**src/rtl/vga_timing_gen_pkg.sv**
```systemverilog
// Shared VGA 640x480@60 timing constants and helpers.
// The display controller and colour stage import the same blanking bounds,
// so every block agrees on where the visible window and sync pulses sit.
package vga_timing_gen_pkg;

   localparam int COORD_W  = 10;   // pixel coordinate width
   localparam int CNT_W    = 6;    // frame-counter width for blink signals

   localparam int H_VIS    = 640;
   localparam int V_VIS    = 480;
   localparam int H_TOT    = 800;
   localparam int V_TOT    = 525;
   localparam int HS_START = 656;
   localparam int HS_END   = 751;
   localparam int VS_START = 490;
   localparam int VS_END   = 491;

   typedef logic [COORD_W-1:0] coord_t;

   // Inclusive range test used for the sync windows.
   function automatic logic in_range(input coord_t v, input int lo, input int hi);
      return (int'(v) >= lo) && (int'(v) <= hi);
   endfunction

endpackage

```
**src/rtl/vga_timing_gen_frame_toggle.sv**
```systemverilog
// frame_toggle: divides a one-clk tick stream by N and toggles q each time
// N ticks have been seen (q half-period = N ticks).
// Ports:
//   clk   - system clock
//   rst_n - asynchronous active-low reset
//   tick  - one-clk strobe, one per frame
//   q     - toggle output, 0 after reset
module frame_toggle
   import vga_timing_gen_pkg::*;
#(
   parameter int N = 4
) (
   input  logic clk,
   input  logic rst_n,
   input  logic tick,
   output logic q
);

   localparam logic [CNT_W-1:0] CNT_LAST = CNT_W'(N - 1);

   logic [CNT_W-1:0] cnt_reg;
   logic             q_reg;

   always_ff @(posedge clk or negedge rst_n) begin
      if (!rst_n) begin
         cnt_reg <= '0;
         q_reg   <= 1'b0;
      end else if (tick) begin
         if (cnt_reg == CNT_LAST) begin
            cnt_reg <= '0;
            q_reg   <= ~q_reg;
         end else begin
            cnt_reg <= cnt_reg + 1'b1;
         end
      end
   end

   assign q = q_reg;

endmodule

```
**src/rtl/vga_timing_gen.sv**
```systemverilog
// vga_timing_gen: 640x480@60 raster timing plus frame-synchronous blink
// signals for the Pong display path.
// Ports:
//   clk        - system clock
//   rst_n      - asynchronous active-low reset
//   xpix/ypix  - current pixel column/line (10-bit)
//   hsync      - horizontal sync, active-low
//   vsync      - vertical sync, active-low
//   video_on   - high inside the visible window
//   pix_en     - one-clk pixel-advance strobe every PIX_DIV clocks
//   frame_tick - one-clk pulse on the (last,last)->(0,0) wrap
//   gmv_flash  - toggles every FLASH_FRAMES frames
//   flick      - toggles every FLICK_FRAMES frames
module vga_timing_gen
   import vga_timing_gen_pkg::*;
#(
   parameter int PIX_DIV      = 1,
   parameter int H_VIS        = 640,
   parameter int H_FP         = 16,
   parameter int H_SYNC       = 96,
   parameter int H_BP         = 48,
   parameter int V_VIS        = 480,
   parameter int V_FP         = 10,
   parameter int V_SYNC       = 2,
   parameter int V_BP         = 33,
   parameter int FLASH_FRAMES = 30,
   parameter int FLICK_FRAMES = 4
) (
   input  logic         clk,
   input  logic         rst_n,
   output logic [9:0]   xpix,
   output logic [9:0]   ypix,
   output logic         hsync,
   output logic         vsync,
   output logic         video_on,
   output logic         pix_en,
   output logic         frame_tick,
   output logic         gmv_flash,
   output logic         flick
);

   localparam int H_TOTAL  = H_VIS + H_FP + H_SYNC + H_BP;
   localparam int V_TOTAL  = V_VIS + V_FP + V_SYNC + V_BP;
   localparam int HS_FIRST = H_VIS + H_FP;
   localparam int HS_LAST  = HS_FIRST + H_SYNC - 1;
   localparam int VS_FIRST = V_VIS + V_FP;
   localparam int VS_LAST  = VS_FIRST + V_SYNC - 1;

   // A 1-bit divider is kept even for PIX_DIV=1 so widths stay legal.
   localparam int DIV_W = (PIX_DIV > 1) ? $clog2(PIX_DIV) : 1;
   localparam logic [DIV_W-1:0] DIV_LAST = DIV_W'(PIX_DIV - 1);
   localparam coord_t X_LAST = COORD_W'(H_TOTAL - 1);
   localparam coord_t Y_LAST = COORD_W'(V_TOTAL - 1);

   logic [DIV_W-1:0] div_reg, div_next;
   logic             pix_en_reg;
   coord_t           x_reg, x_next;
   coord_t           y_reg, y_next;
   logic             hsync_reg, vsync_reg, video_on_reg, frame_tick_reg;
   logic             frame_wrap;

   always_comb begin
      div_next   = (div_reg == DIV_LAST) ? '0 : div_reg + 1'b1;
      x_next     = x_reg;
      y_next     = y_reg;
      frame_wrap = 1'b0;
      if (pix_en_reg) begin
         if (x_reg == X_LAST) begin
            x_next = '0;
            if (y_reg == Y_LAST) begin
               y_next     = '0;
               frame_wrap = 1'b1;
            end else begin
               y_next = y_reg + 1'b1;
            end
         end else begin
            x_next = x_reg + 1'b1;
         end
      end
   end

   // Sync and video_on are decoded from the next coordinates so they land in
   // the same edge as the counters (zero relative latency). They only load on
   // pixel advances, which is what leaves pixel (0,0) blanked after reset.
   always_ff @(posedge clk or negedge rst_n) begin
      if (!rst_n) begin
         div_reg        <= '0;
         pix_en_reg     <= 1'b0;
         x_reg          <= '0;
         y_reg          <= '0;
         hsync_reg      <= 1'b1;
         vsync_reg      <= 1'b1;
         video_on_reg   <= 1'b0;
         frame_tick_reg <= 1'b0;
      end else begin
         div_reg        <= div_next;
         pix_en_reg     <= (div_next == DIV_LAST);
         frame_tick_reg <= frame_wrap;
         if (pix_en_reg) begin
            x_reg        <= x_next;
            y_reg        <= y_next;
            hsync_reg    <= ~in_range(x_next, HS_FIRST, HS_LAST);
            vsync_reg    <= ~in_range(y_next, VS_FIRST, VS_LAST);
            video_on_reg <= (int'(x_next) < H_VIS) && (int'(y_next) < V_VIS);
         end
      end
   end

   // Blink toggles are driven by the wrap strobe itself so they change in the
   // very clk where frame_tick rises, never inside a visible frame.
   frame_toggle #(.N(FLASH_FRAMES)) u_flash (
      .clk   (clk),
      .rst_n (rst_n),
      .tick  (frame_wrap),
      .q     (gmv_flash)
   );

   frame_toggle #(.N(FLICK_FRAMES)) u_flick (
      .clk   (clk),
      .rst_n (rst_n),
      .tick  (frame_wrap),
      .q     (flick)
   );

   assign xpix       = x_reg;
   assign ypix       = y_reg;
   assign hsync      = hsync_reg;
   assign vsync      = vsync_reg;
   assign video_on   = video_on_reg;
   assign pix_en     = pix_en_reg;
   assign frame_tick = frame_tick_reg;

endmodule
```
**config.mk**
```make
export PLATFORM = ihp-sg13g2
export DESIGN_NAME = vga_timing_gen
export DESIGN_NICKNAME = d
export VERILOG_FILES = /design/src/rtl/vga_timing_gen_pkg.sv /design/src/rtl/vga_timing_gen_frame_toggle.sv /design/src/rtl/vga_timing_gen.sv
export SDC_FILE = /design/constraint.sdc
export NUM_CORES = 1
export LEC_CHECK = 0
export BUFFER_PORTS_ARGS = -buffer_cell sg13g2_buf_2
export CAP_MARGIN = 15
export CORE_ASPECT_RATIO = 0.5
export CORE_MARGIN = 25
export CORE_UTILIZATION = 25
export CTS_CLUSTER_DIAMETER = 120
export DETAILED_ROUTE_END_ITERATION = 10
export SLEW_MARGIN = 20
export SYNTH_ARGS = -nofsm -noshare
export SYNTH_HDL_FRONTEND = slang
export SYNTH_SLANG_ARGS = --single-unit
```
**constraint.sdc**
```tcl
create_clock -name clk -period 4.5 [get_ports clk]
set_input_delay 0.45 -clock clk [delete_from_list [all_inputs] [get_ports clk]]
set_output_delay 0.45 -clock clk [all_outputs]
set_load 0.02 [all_outputs]
```
After elaboration in Yosys (flattened, before gate mapping)
Index checks and enable logic that the tools add are counted.
{"block": "totals", "regBits": 40, "output_inout_bits": 27, "word_cells": 48}
{"block": "classes", "add_sub_neg": 5, "magnitude_cmp": 6, "eq_ne": 4, "mux": 11, "n_bitwise": 5, "n_reduce_logical": 5}
{"op": "$mux 10", "n": 5}
{"op": "$add 10x1->10 const B", "n": 2}
{"op": "$eq 10x10->1 const B", "n": 2}
{"op": "$add 6x1->6 const B", "n": 2}
{"op": "$mux 6", "n": 2}
{"op": "$ge 10x10->1 const B", "n": 1}
{"op": "$ge 10x9->1 const B", "n": 1}
{"op": "$le 10x10->1 const B", "n": 1}
{"op": "$le 10x9->1 const B", "n": 1}
{"op": "$lt 10x10->1 const B", "n": 1}
{"op": "$lt 10x9->1 const B", "n": 1}
{"op": "$eq 6x2->1 const B", "n": 1}
{"op": "$eq 6x5->1 const B", "n": 1}
{"op": "$not 1->1", "n": 5}
{"op": "$mux 1", "n": 4}
{"op": "$reduce_and 2->1", "n": 2}
{"op": "$logic_and 1x1->1", "n": 3}
{"op": "$add 1x1->1 const B", "n": 1}

Longest topological paths before layout
Gate-level depths: netlist of the first run.
{"block": "logic_depth", "depth_word": 7, "mapped_depth": 7, "ltp_nobuf": 6}

By module
From an unflattened synthesis of the first run, not the netlist that was laid out.
{"block": "hier_totals", "cells_unflattened": 191, "area_unflattened_um2": 3451.0}
{"module": "vga_timing_gen", "n_inst": 1, "cells_each": 135, "area_each_um2": 2302.5, "seq_area_each_um2": 1224.7}
{"module": "frame_toggle at u_flash", "n_inst": 1, "cells_each": 33, "area_each_um2": 618.7, "seq_area_each_um2": 342.9}
{"module": "frame_toggle at u_flick", "n_inst": 1, "cells_each": 23, "area_each_um2": 529.8, "seq_area_each_um2": 342.9}

Worst setup path before layout of the first run
Ideal clock, no wire load.
{"block": "synth_path", "kind": "reg-to-reg", "start": "register pix_en_reg, in the netlist pix_en", "end": "register u_flick.cnt_reg[5]", "setup_ps": 122, "arrival_ps": 1497, "required_ps": 4378, "path_slack_ps": 2881, "path_stages_with_launch": 8, "synth_period_minus_slack_ps": 1619, "cell_sequence": "dfrbpq_1 and4_2 nand3_1 buf_4 nor4_2 and3_2 nand4_1 xnor2_1"}
{"block": "synth_between", "elab_chain_len": 1}
{"item": "start, declared", "line": "vga_timing_gen.sv:56", "rtl": "logic pix_en_reg;"}
{"item": "start signal, assigned", "line": "vga_timing_gen.sv:97", "rtl": "pix_en_reg <= (div_next == DIV_LAST);"}
{"item": "$mux 1", "line": "vga_timing_gen.sv:67", "rtl": "if (pix_en_reg) begin"}
{"item": "named net frame_wrap", "line": "vga_timing_gen.sv:60", "rtl": "logic frame_wrap;"}
{"item": "end signal, assigned", "line": "vga_timing_gen_frame_toggle.sv:33", "rtl": "cnt_reg <= cnt_reg + 1'b1;"}
{"item": "end, declared", "line": "vga_timing_gen_frame_toggle.sv:21", "rtl": "logic [CNT_W-1:0] cnt_reg;"}
The timed path passes the listed nets, and every way through them passes these cells.
A chain may end at the register's enable or synchronous reset.

Worst setup path after layout of the first run
{"block": "layout_path", "start": "register x_reg[5], in the netlist xpix[5]", "end": "register u_flash.q_reg, in the netlist u_flash.q"}
{"block": "layout_between", "elab_chain_len": 4}
{"item": "start, declared", "line": "vga_timing_gen.sv:57", "rtl": "coord_t x_reg, x_next;"}
{"item": "start signal, assigned", "line": "vga_timing_gen.sv:100", "rtl": "x_reg <= x_next;"}
{"item": "$eq 10x10->1", "line": "vga_timing_gen.sv:68", "rtl": "if (x_reg == X_LAST) begin"}
{"item": "$mux 1", "line": "vga_timing_gen.sv:68"}
{"item": "$mux 1", "line": "vga_timing_gen.sv:67"}
{"item": "$reduce_and 2->1 (no source line)"}
{"item": "end signal, assigned", "line": "vga_timing_gen_frame_toggle.sv:31", "rtl": "q_reg <= ~q_reg;"}
{"item": "end, declared", "line": "vga_timing_gen_frame_toggle.sv:22", "rtl": "logic q_reg;"}
No other way between the ends.

==> qor.yml, run 1 <==
status: "finished, final reports clean"
worstPathMaxFanout: 8
total_power_uw: 861
cp_common_cell: "nor4_1"
grt_pass1_wl_um: 8850
relSlewSlack_pct: 85.5
initialDrtViolationCount: 97
place_congestion: 0.460
yosysWarnings: 1
chipHeight_um: 132
taps: 0
yosysTopAreaCell: "dfrbpq_1"
ios: 29
cp_slowest_cell: "nor4_1"
busiest_layer: "Metal2"
drt_wl_total_um: 5580
rsz0062_at_grt: "false"
antenna_found_initial: 0
hold_path.class: "reg -> reg"
cts_max_path_buffers: 2
tns_ns: 0
powerDensity_nw_per_um2: 224
metal4_usage_pct: 0
path_cells: "nor3_2, nand3_1, nor4_1, nand4_1, nor4_1, xor2_1"
timing_hold_violations_final: 0
cp-start-kind: "flip-flop"
max_stage_delay_ns: 0.31
drc_errors: 0
viasPerCell: 6.19
clock-skew-final_ns: 0.00206
place_hpwl_um: 4370
crit_buf_inv: 0
area_growth_pct: 15.0
period_needed_ns: 1.78
arrival_ns: 1.82
drv_cap: 0
cts_tree: "done"
nNetsFinal: 223
whs_ns: 0.276
synthTopCellsByArea: "dfrbpq_1, xnor2_1, o21ai_1"
cts_resized: 0
use_metal3_pct: 3.45
final_common_cell: "dfrbpq_1"
ys_ff_latch: 39
max_freq_mhz: 563
syn_area_per_cell_sq_um: 18.9
place.port_buffers: 28
grt_pass1_vias: 1356
initial_core_util_pct: 25.9
diodes: 0
syn_area_sq_um: 3350
cts_buffers: 9
most-common-layout-cells: "dfrbpq_1, buf_2, xnor2_1, nand2_1, o21ai_1"
placed_area_sq_um: 3630
power_leakage_uw: 0.587
required_ns: 4.54
synth_nets: 179
vias: 1361
first_pass_iters: 4
synth_top_area_share_pct: 57.0
drv_fanout: 0
postCtsSetupBuffers: 0
period_share_pct: 39.5
layout-drive-gt1-share_pct: 19.5
row_count: 21
cts.clk_slew.worst_paths_ns: 0.03
synth.distinct_cells: 32
grt_usage_pct: 2.76
grt_max_degree: 9
yosysSeqAreaShare_pct: 57.0
setup_viol: 0
irDropWorstVdd_mv: 1.90
crit_family: "simple AND/OR/NAND/NOR gates"
final_core_util_pct: 29.7
cts-hold-fix-buffers: 0
metal2_usage_pct: 8.09
wl_per_cell_um: 25.4
grt-ovfl-total: 0
dieWidth_um: 214
fin_area_sq_um: 3850
report.final.slew_viol_count: 0
cp-end-kind: "flip-flop"
worstSkewPairLatency_ns: 0.17
core_area_sq_um: 13000
clockRootBuffer: "buf_8"
numClockSinks: 39
ant_nets: 0
worst_pin_slew_ns: 0.363
worstSetupPathType: "reg -> reg"
synthCells: 177
htree_levels: 3
die-area_sq_um: 28200
layer usage:
| layer | wire length (um) | vias up |
|---|---|---|
| Metal1 | - | 736 |
| Metal2 | 3520 | 599 |
| Metal3 | 1950 | 26 |
| Metal4 | 107 | 0 |
| Metal5 | 0 | - |
through the flow:
step                      std cells  setup slack [ns]
after global placement          210              2.86
after detailed placement        210              2.72
after CTS                       220              2.71
after global routing            220              2.55
final                           220              2.72
after floorplan                 177              2.88
final timing paths:
path                       slack (ns)      start  depth (start not counted)   endpoint
max                              2.72    xpix[5]                          6  u_flash.q
min                              0.28  u_flash.q                          1  u_flash.q
max reg2reg                      2.72    xpix[5]                          6  u_flash.q
min reg2reg                      0.28  u_flash.q                          1  u_flash.q
max in group asynchronous        3.45      rst_n                          3    ypix[9]
min in group asynchronous        0.50      rst_n                          1    xpix[0]
Yosys cell counts:
master and n:
nor2b_1 1, nand2b_1 4, nand3_1 9, nor4_1 4
nand2_1 17, and3_1 2, dfrbpq_1 39, or4_1 1
buf_4 1, nor3_1 3, xor2_1 9, nand3b_1 2
xnor2_1 17, nor2_1 9, nand4_1 6, mux2_2 1
and3_2 1, buf_1 3, a221oi_1 1, nor3_2 1
and4_2 1, tiehi 1, a21o_1 3, o21ai_1 16
or4_2 1, a22oi_1 2, and2_1 5, inv_1 8
or2_1 1, nor4_2 1, a21oi_1 4, and4_1 3
power by group:
part           internal (uW)  total (uW)  switching (uW)
Combinational           39.0        91.4            52.3
Sequential               511         536            25.8
Clock                    147         233            85.6
Total                    697         861             164
layout make-up:
| cell class | count | area (sq um) |
|---|---|---|
| clock buffers | 9 | 212 |
| clock inverters | 1 | 5.44 |
| fillers | 852 | 9100 |
| inverters | 8 | 43.5 |
| multi-input cells | 125 | 1350 |
| flip-flops and latches | 39 | 1910 |
| tie cells | 1 | 7.26 |
| repair buffers | 37 | 319 |
logic make-up (layout without fill, tap and decap cells):
| family | count (synthesis) | in the layout | share of synthesized area (%) |
|---|---|---|---|
| mux | 1 | 1 | 0.596 |
| flops | 39 | 39 | 57.0 |
| buf+inv | 12 | 55 | 2.38 |
| compound gates | 26 | 26 | 7.64 |
| other cells | 1 | 1 | 0.217 |
| xor+xnor | 26 | 26 | 11.3 |
| simple gates | 72 | 72 | 20.9 |
Power figures use the tool's default switching activity.
==> run 2, diff against run 1 <==
--- a/config.mk
+++ b/config.mk
@@ -5,6 +5,7 @@
 export SDC_FILE = /design/constraint.sdc
 export NUM_CORES = 1
 export LEC_CHECK = 0
+export ABC_AREA = 1
 export BUFFER_PORTS_ARGS = -buffer_cell sg13g2_buf_2
 export CAP_MARGIN = 15
 export CORE_ASPECT_RATIO = 0.5
==> constraint.sdc (replaced) <==
create_clock -name clk -period 1.7 [get_ports clk]
set_input_delay 0.17 -clock clk [delete_from_list [all_inputs] [get_ports clk]]
set_output_delay 0.17 -clock clk [all_outputs]
set_load 0.02 [all_outputs]
==> qor.yml, run 2 <==
worstPathMaxFanout: 7
diodes: 0
initial_core_util_pct: 26.1
powerDensity_nw_per_um2: 579
initialDrtViolationCount: 80
row_count: 21
placed_area_sq_um: 3690
most-common-layout-cells: "nand2_1, dfrbpq_1, inv_1"
cts.clk_slew.worst_paths_ns: 0.03
cts_max_path_buffers: 2
synth_top_area_share_pct: 56.2
cp_common_cell: "nand2_2"
cp_slowest_cell: "dfrbpq_1"
nNetsFinal: 259
arrival_ns: 1.48
antenna_found_initial: 0
grt_usage_pct: 2.80
clockRootBuffer: "buf_8"
taps: 0
synth_nets: 213
status: "finished, final reports clean"
numClockSinks: 39
hold_path.class: "in -> async"
crit_family: "simple AND/OR/NAND/NOR gates"
required_ns: 1.75
synth_common_cells: "dfrbpq_1, nand2_1, inv_1"
layout-drive-gt1-share_pct: 19.1
period_share_pct: 84.0
worstSkewPairLatency_ns: 0.17
rsz0062_at_grt: "false"
setup_viol: 0
yosysWarnings: 1
clock-skew-final_ns: 0.00251
crit_buf_inv: 0
period_needed_ns: 1.43
syn_area_sq_um: 3400
area_growth_pct: 14.9
viasPerCell: 5.50
report.final.slew_viol_count: 0
synth.distinct_cells: 21
cts-hold-fix-buffers: 0
place_hpwl_um: 4500
fin_area_sq_um: 3900
place.port_buffers: 28
ant_nets: 0
vias: 1407
wl_per_cell_um: 22.1
drc_errors: 0
yosysTopAreaCell: "dfrbpq_1"
worstSetupPathType: "reg -> reg"
synth_ff_type: "dfrbpq_1"
cts_resized: 0
place_congestion: 0.475
grt_pass1_vias: 1497
irDropWorstVdd_mv: 7.37
htree_levels: 3
drt_wl_total_um: 5660
ys_ff_latch: 39
path_cells: "nand2_2, nor2_2, nand2_2, nor2_2, nand2_2, nor3_2, nand2_2, nor2b_2, nand2_2, xnor2_1"
dieWidth_um: 215
drv_fanout: 0
postCtsSetupBuffers: 0
drv_cap: 0
cp-start-kind: "flip-flop"
synthCells: 211
first_pass_iters: 4
synthTopCellsByArea: "dfrbpq_1, nand2_1, xnor2_1"
grt_pass1_wl_um: 9060
max_stage_delay_ns: 0.22
chipHeight_um: 132
cts_buffers: 9
max_freq_mhz: 701
worst_pin_slew_ns: 0.232
relSlewSlack_pct: 90.7
cp-end-kind: "flip-flop"
die-area_sq_um: 28500
cts_tree: "done"
yosysSeqAreaShare_pct: 56.2
syn_area_per_cell_sq_um: 16.1
grt_max_degree: 9
grt-ovfl-total: 0
core_area_sq_um: 13000
power_leakage_uw: 0.586
timing_hold_violations_final: 0
tns_ns: 0
ios: 29
==> run 2: changes by cell type in the layout (fill, tap and decap cells not counted), moves of 6 or more <==
cell	delta
o21ai_1	-11
nand2_1	+22
inv_1	+24
nand2_2	+6
nor3_1	+7
nor2_1	+12
==> run 2: area by class of cell <==
type | instances | area [sq um]
fillers | 873 | 9130
flip-flops and latches | 39 | 1910
multi-input cells | 137 | 1280
repair buffers | 36 | 312
clock buffers | 9 | 212
inverters | 33 | 181
tie cells | 1 | 7.26
clock inverters | 1 | 5.44
==> run 2: metrics by stage <==
stage / hold slack, ns / setup WS, ns / utilization [%] / total power [uW] / cells
final: 0.224 / 0.273 / 30.0 / 2260 / 256
after global routing: 0.219 / 0.0553 / 30.0 / 2350 / 256
after CTS: 0.219 / 0.243 / 30.0 / 2290 / 256
after detailed placement: 0.272 / 0.252 / 28.3 / 1660 / 246
after global placement: 0.269 / 0.297 / 28.3 / 1660 / 246
after floorplan: 0.260 / 0.341 / - / 1550 / 211
==> run 2: cell families (layout without fill, tap and decap cells) <==
logic type	Yosys count	in the layout	share of synthesized area, %
flops	39	39	56.2
buf+inv	34	79	6.03
other cells	1	1	0.214
xor+xnor	19	19	8.12
simple gates	108	108	26.6
compound gates	10	10	2.78
==> run 2: worst paths after layout <==
kind                       startpoint  cells past startpoint                  to  slack, ns
max                           xpix[0]                     10  u_flash.cnt_reg[5]       0.27
min                             rst_n                      1             ypix[7]       0.22
max reg2reg                   xpix[0]                     10  u_flash.cnt_reg[5]       0.27
min reg2reg                 u_flick.q                      1           u_flick.q       0.27
max in group asynchronous       rst_n                      3             xpix[4]       0.98
min in group clk            u_flick.q                      1           u_flick.q       0.27
==> run 2: metal layers <==
metal | vias up | wire [um] | global-route usage [%]
Metal1 | 785 | - | -
Metal2 | 612 | 3420 | 7.55
Metal3 | 10 | 2190 | 4.02
Metal4 | 0 | 46 | 0
Metal5 | - | 0 | 0
==> run 2: worst reg2reg max path, stage delays in order, from the launching register on <==
cell and delay (ns):
dfrbpq_1 0.22, nand2_2 0.09, nor2_2 0.12, nand2_2 0.09, nor2_2 0.15, nand2_2 0.17, nor3_2 0.16, nand2_2 0.08
nor2b_2 0.09, nand2_2 0.06, xnor2_1 0.09
==> run 2: power by group <==
group	total [uW]	switching, uW	internal (uW)
Combinational	239	147	91.6
Sequential	1400	48.6	1350
Clock	623	233	390
==> run 3, diff against run 2 <==
==> constraint.sdc (replaced) <==
create_clock -name clk -period 1.4 [get_ports clk]
set_input_delay 0.14 -clock clk [delete_from_list [all_inputs] [get_ports clk]]
set_output_delay 0.14 -clock clk [all_outputs]
set_load 0.02 [all_outputs]
==> qor.yml, run 3 (synthesis results as in run 2) <==
drt_wl_total_um: 5850
irDropWorstVdd_mv: 2.74
hold_path.class: "in -> async"
relSlewSlack_pct: 90.5
powerDensity_nw_per_um2: 686
area_growth_pct: 20.1
place_congestion: 0.475
period_needed_ns: 1.27
total_power_uw: 2800
first_pass_iters: 4
placed_area_sq_um: 3740
timing_hold_violations_final: 0
initial_core_util_pct: 26.1
cts_max_path_buffers: 2
numClockSinks: 39
clock-skew-final_ns: 0.00432
grt_pass1_vias: 1488
cp-start-kind: "flip-flop"
p_sw_uw: 545
vias: 1447
status: "finished, final reports clean"
grt_usage_pct: 2.90
period_share_pct: 91.0
chipHeight_um: 132
tns_ns: 0
htree_levels: 3
nNetsFinal: 278
worstSetupPathType: "reg -> reg"
row_count: 21
taps: 0
power_leakage_uw: 0.577
cts.clk_slew.worst_paths_ns: 0.03
whs_ns: 0.201
cts_tree: "done"
cts_buffers: 9
layout-drive-gt1-share_pct: 22.5
place.port_buffers: 28
p_comb_share_pct: 11.5
grt_pass1_wl_um: 9140
pwr-share-clk_pct: 27.3
dieWidth_um: 215
initialDrtViolationCount: 64
grt-ovfl-total: 0
worstSkewPairLatency_ns: 0.17
diodes: 0
worst_pin_slew_ns: 0.239
drv_cap: 0
final_common_cell: "nand2_1"
cp-end-kind: "flip-flop"
most-common-layout-cells: "nand2_1, inv_1, dfrbpq_1"
viasPerCell: 5.26
ios: 29
swShare_pct: 19.5
ant_nets: 0
drc_errors: 0
arrival_ns: 1.33
seq_power_share_pct: 61.3
drv_fanout: 0
grt_max_degree: 9
clockRootBuffer: "buf_8"
max_freq_mhz: 785
core_area_sq_um: 13000
internal-power_uw: 2250
worstPathMaxFanout: 6
setup_viol: 0
antenna_found_initial: 0
die-area_sq_um: 28500
report.final.slew_viol_count: 0
place_hpwl_um: 4510
wl_per_cell_um: 21.3
required_ns: 1.46
fin_area_sq_um: 4080
## run 3: cell types whose count changed in the layout (fill, tap and decap cells not counted), moves of 3 or more
cell / previous run / this run
nand2_2: 6 / 9
dfrbpq_2: 0 / 6
buf_1: 8 / 26
nand2_1: 39 / 36
dfrbpq_1: 39 / 33
## run 3: final timing paths
check,start,end,slack (ns),cells past startpoint
max reg2reg,xpix[1],u_flash.cnt_reg[5],0.13,10
min reg2reg,u_flick.q,u_flick.q,0.27,1
min,rst_n,ypix[6],0.20,1
min in group clk,u_flick.q,u_flick.q,0.27,1
max in group asynchronous,rst_n,u_flash.cnt_reg[3],0.79,3
max,xpix[1],u_flash.cnt_reg[5],0.13,10
## run 3: power groups by stage
stage	logic [uW]	clock network, uW	registers (uW)
global placement	313	0	1710
finish	321	763	1720
floorplan	121	0	1760
detailed placement	313	0	1710
global route	363	827	1730
CTS	313	778	1700
## run 3: timing repair
item / CTS / global route
setup endpoints to repair: 0 / 12
setup buffers: 0 / 12
hold buffers: 0 / 0
resized for setup: 0 / 12
## run 3: worst max-delay path, stage by stage, from the launching register on
cell and delay, ns:
dfrbpq_2 0.20, nand2_2 0.07, nor2_2 0.07, nand2_2 0.07
nor2_2 0.11, nand2_2 0.15, nor3_2 0.15, nand2_2 0.08
nor2b_2 0.09, nand2_2 0.07, xnor2_1 0.09
## run 3: layout make-up
| class | instances | area, sq um |
|---|---|---|
| fill | 866 | 8950 |
| sequential | 39 | 1920 |
| multi-input combinational | 137 | 1300 |
| timing repair buffer | 55 | 452 |
| clock buffer | 9 | 212 |
| inverter | 33 | 181 |
| tie | 1 | 7.26 |
| clock inverter | 1 | 5.44 |
## run 3: layer usage
layer | track usage (%) | share of wire, % | wire length [um]
Metal4 | 0 | 1.6 | 91
Metal3 | 4.22 | 38 | 2250
Metal2 | 7.77 | 60 | 3510
Metal5 | 0 | 0 | 0
## run 3: metrics by stage
| stage | setup slack, ns | std cells | utilization [%] |
|---|---|---|---|
| 5_1_grt | -0.00199 | 275 | 31.3 |
| 4_1_cts | 0.0518 | 263 | 30.4 |
| 2_1_floorplan | 0.0410 | 211 | - |
| 3_5_place_dp | 0.0653 | 253 | 28.7 |
| 6_report | 0.126 | 275 | 31.3 |
| 3_3_place_gp | 0.0861 | 253 | 28.7 |
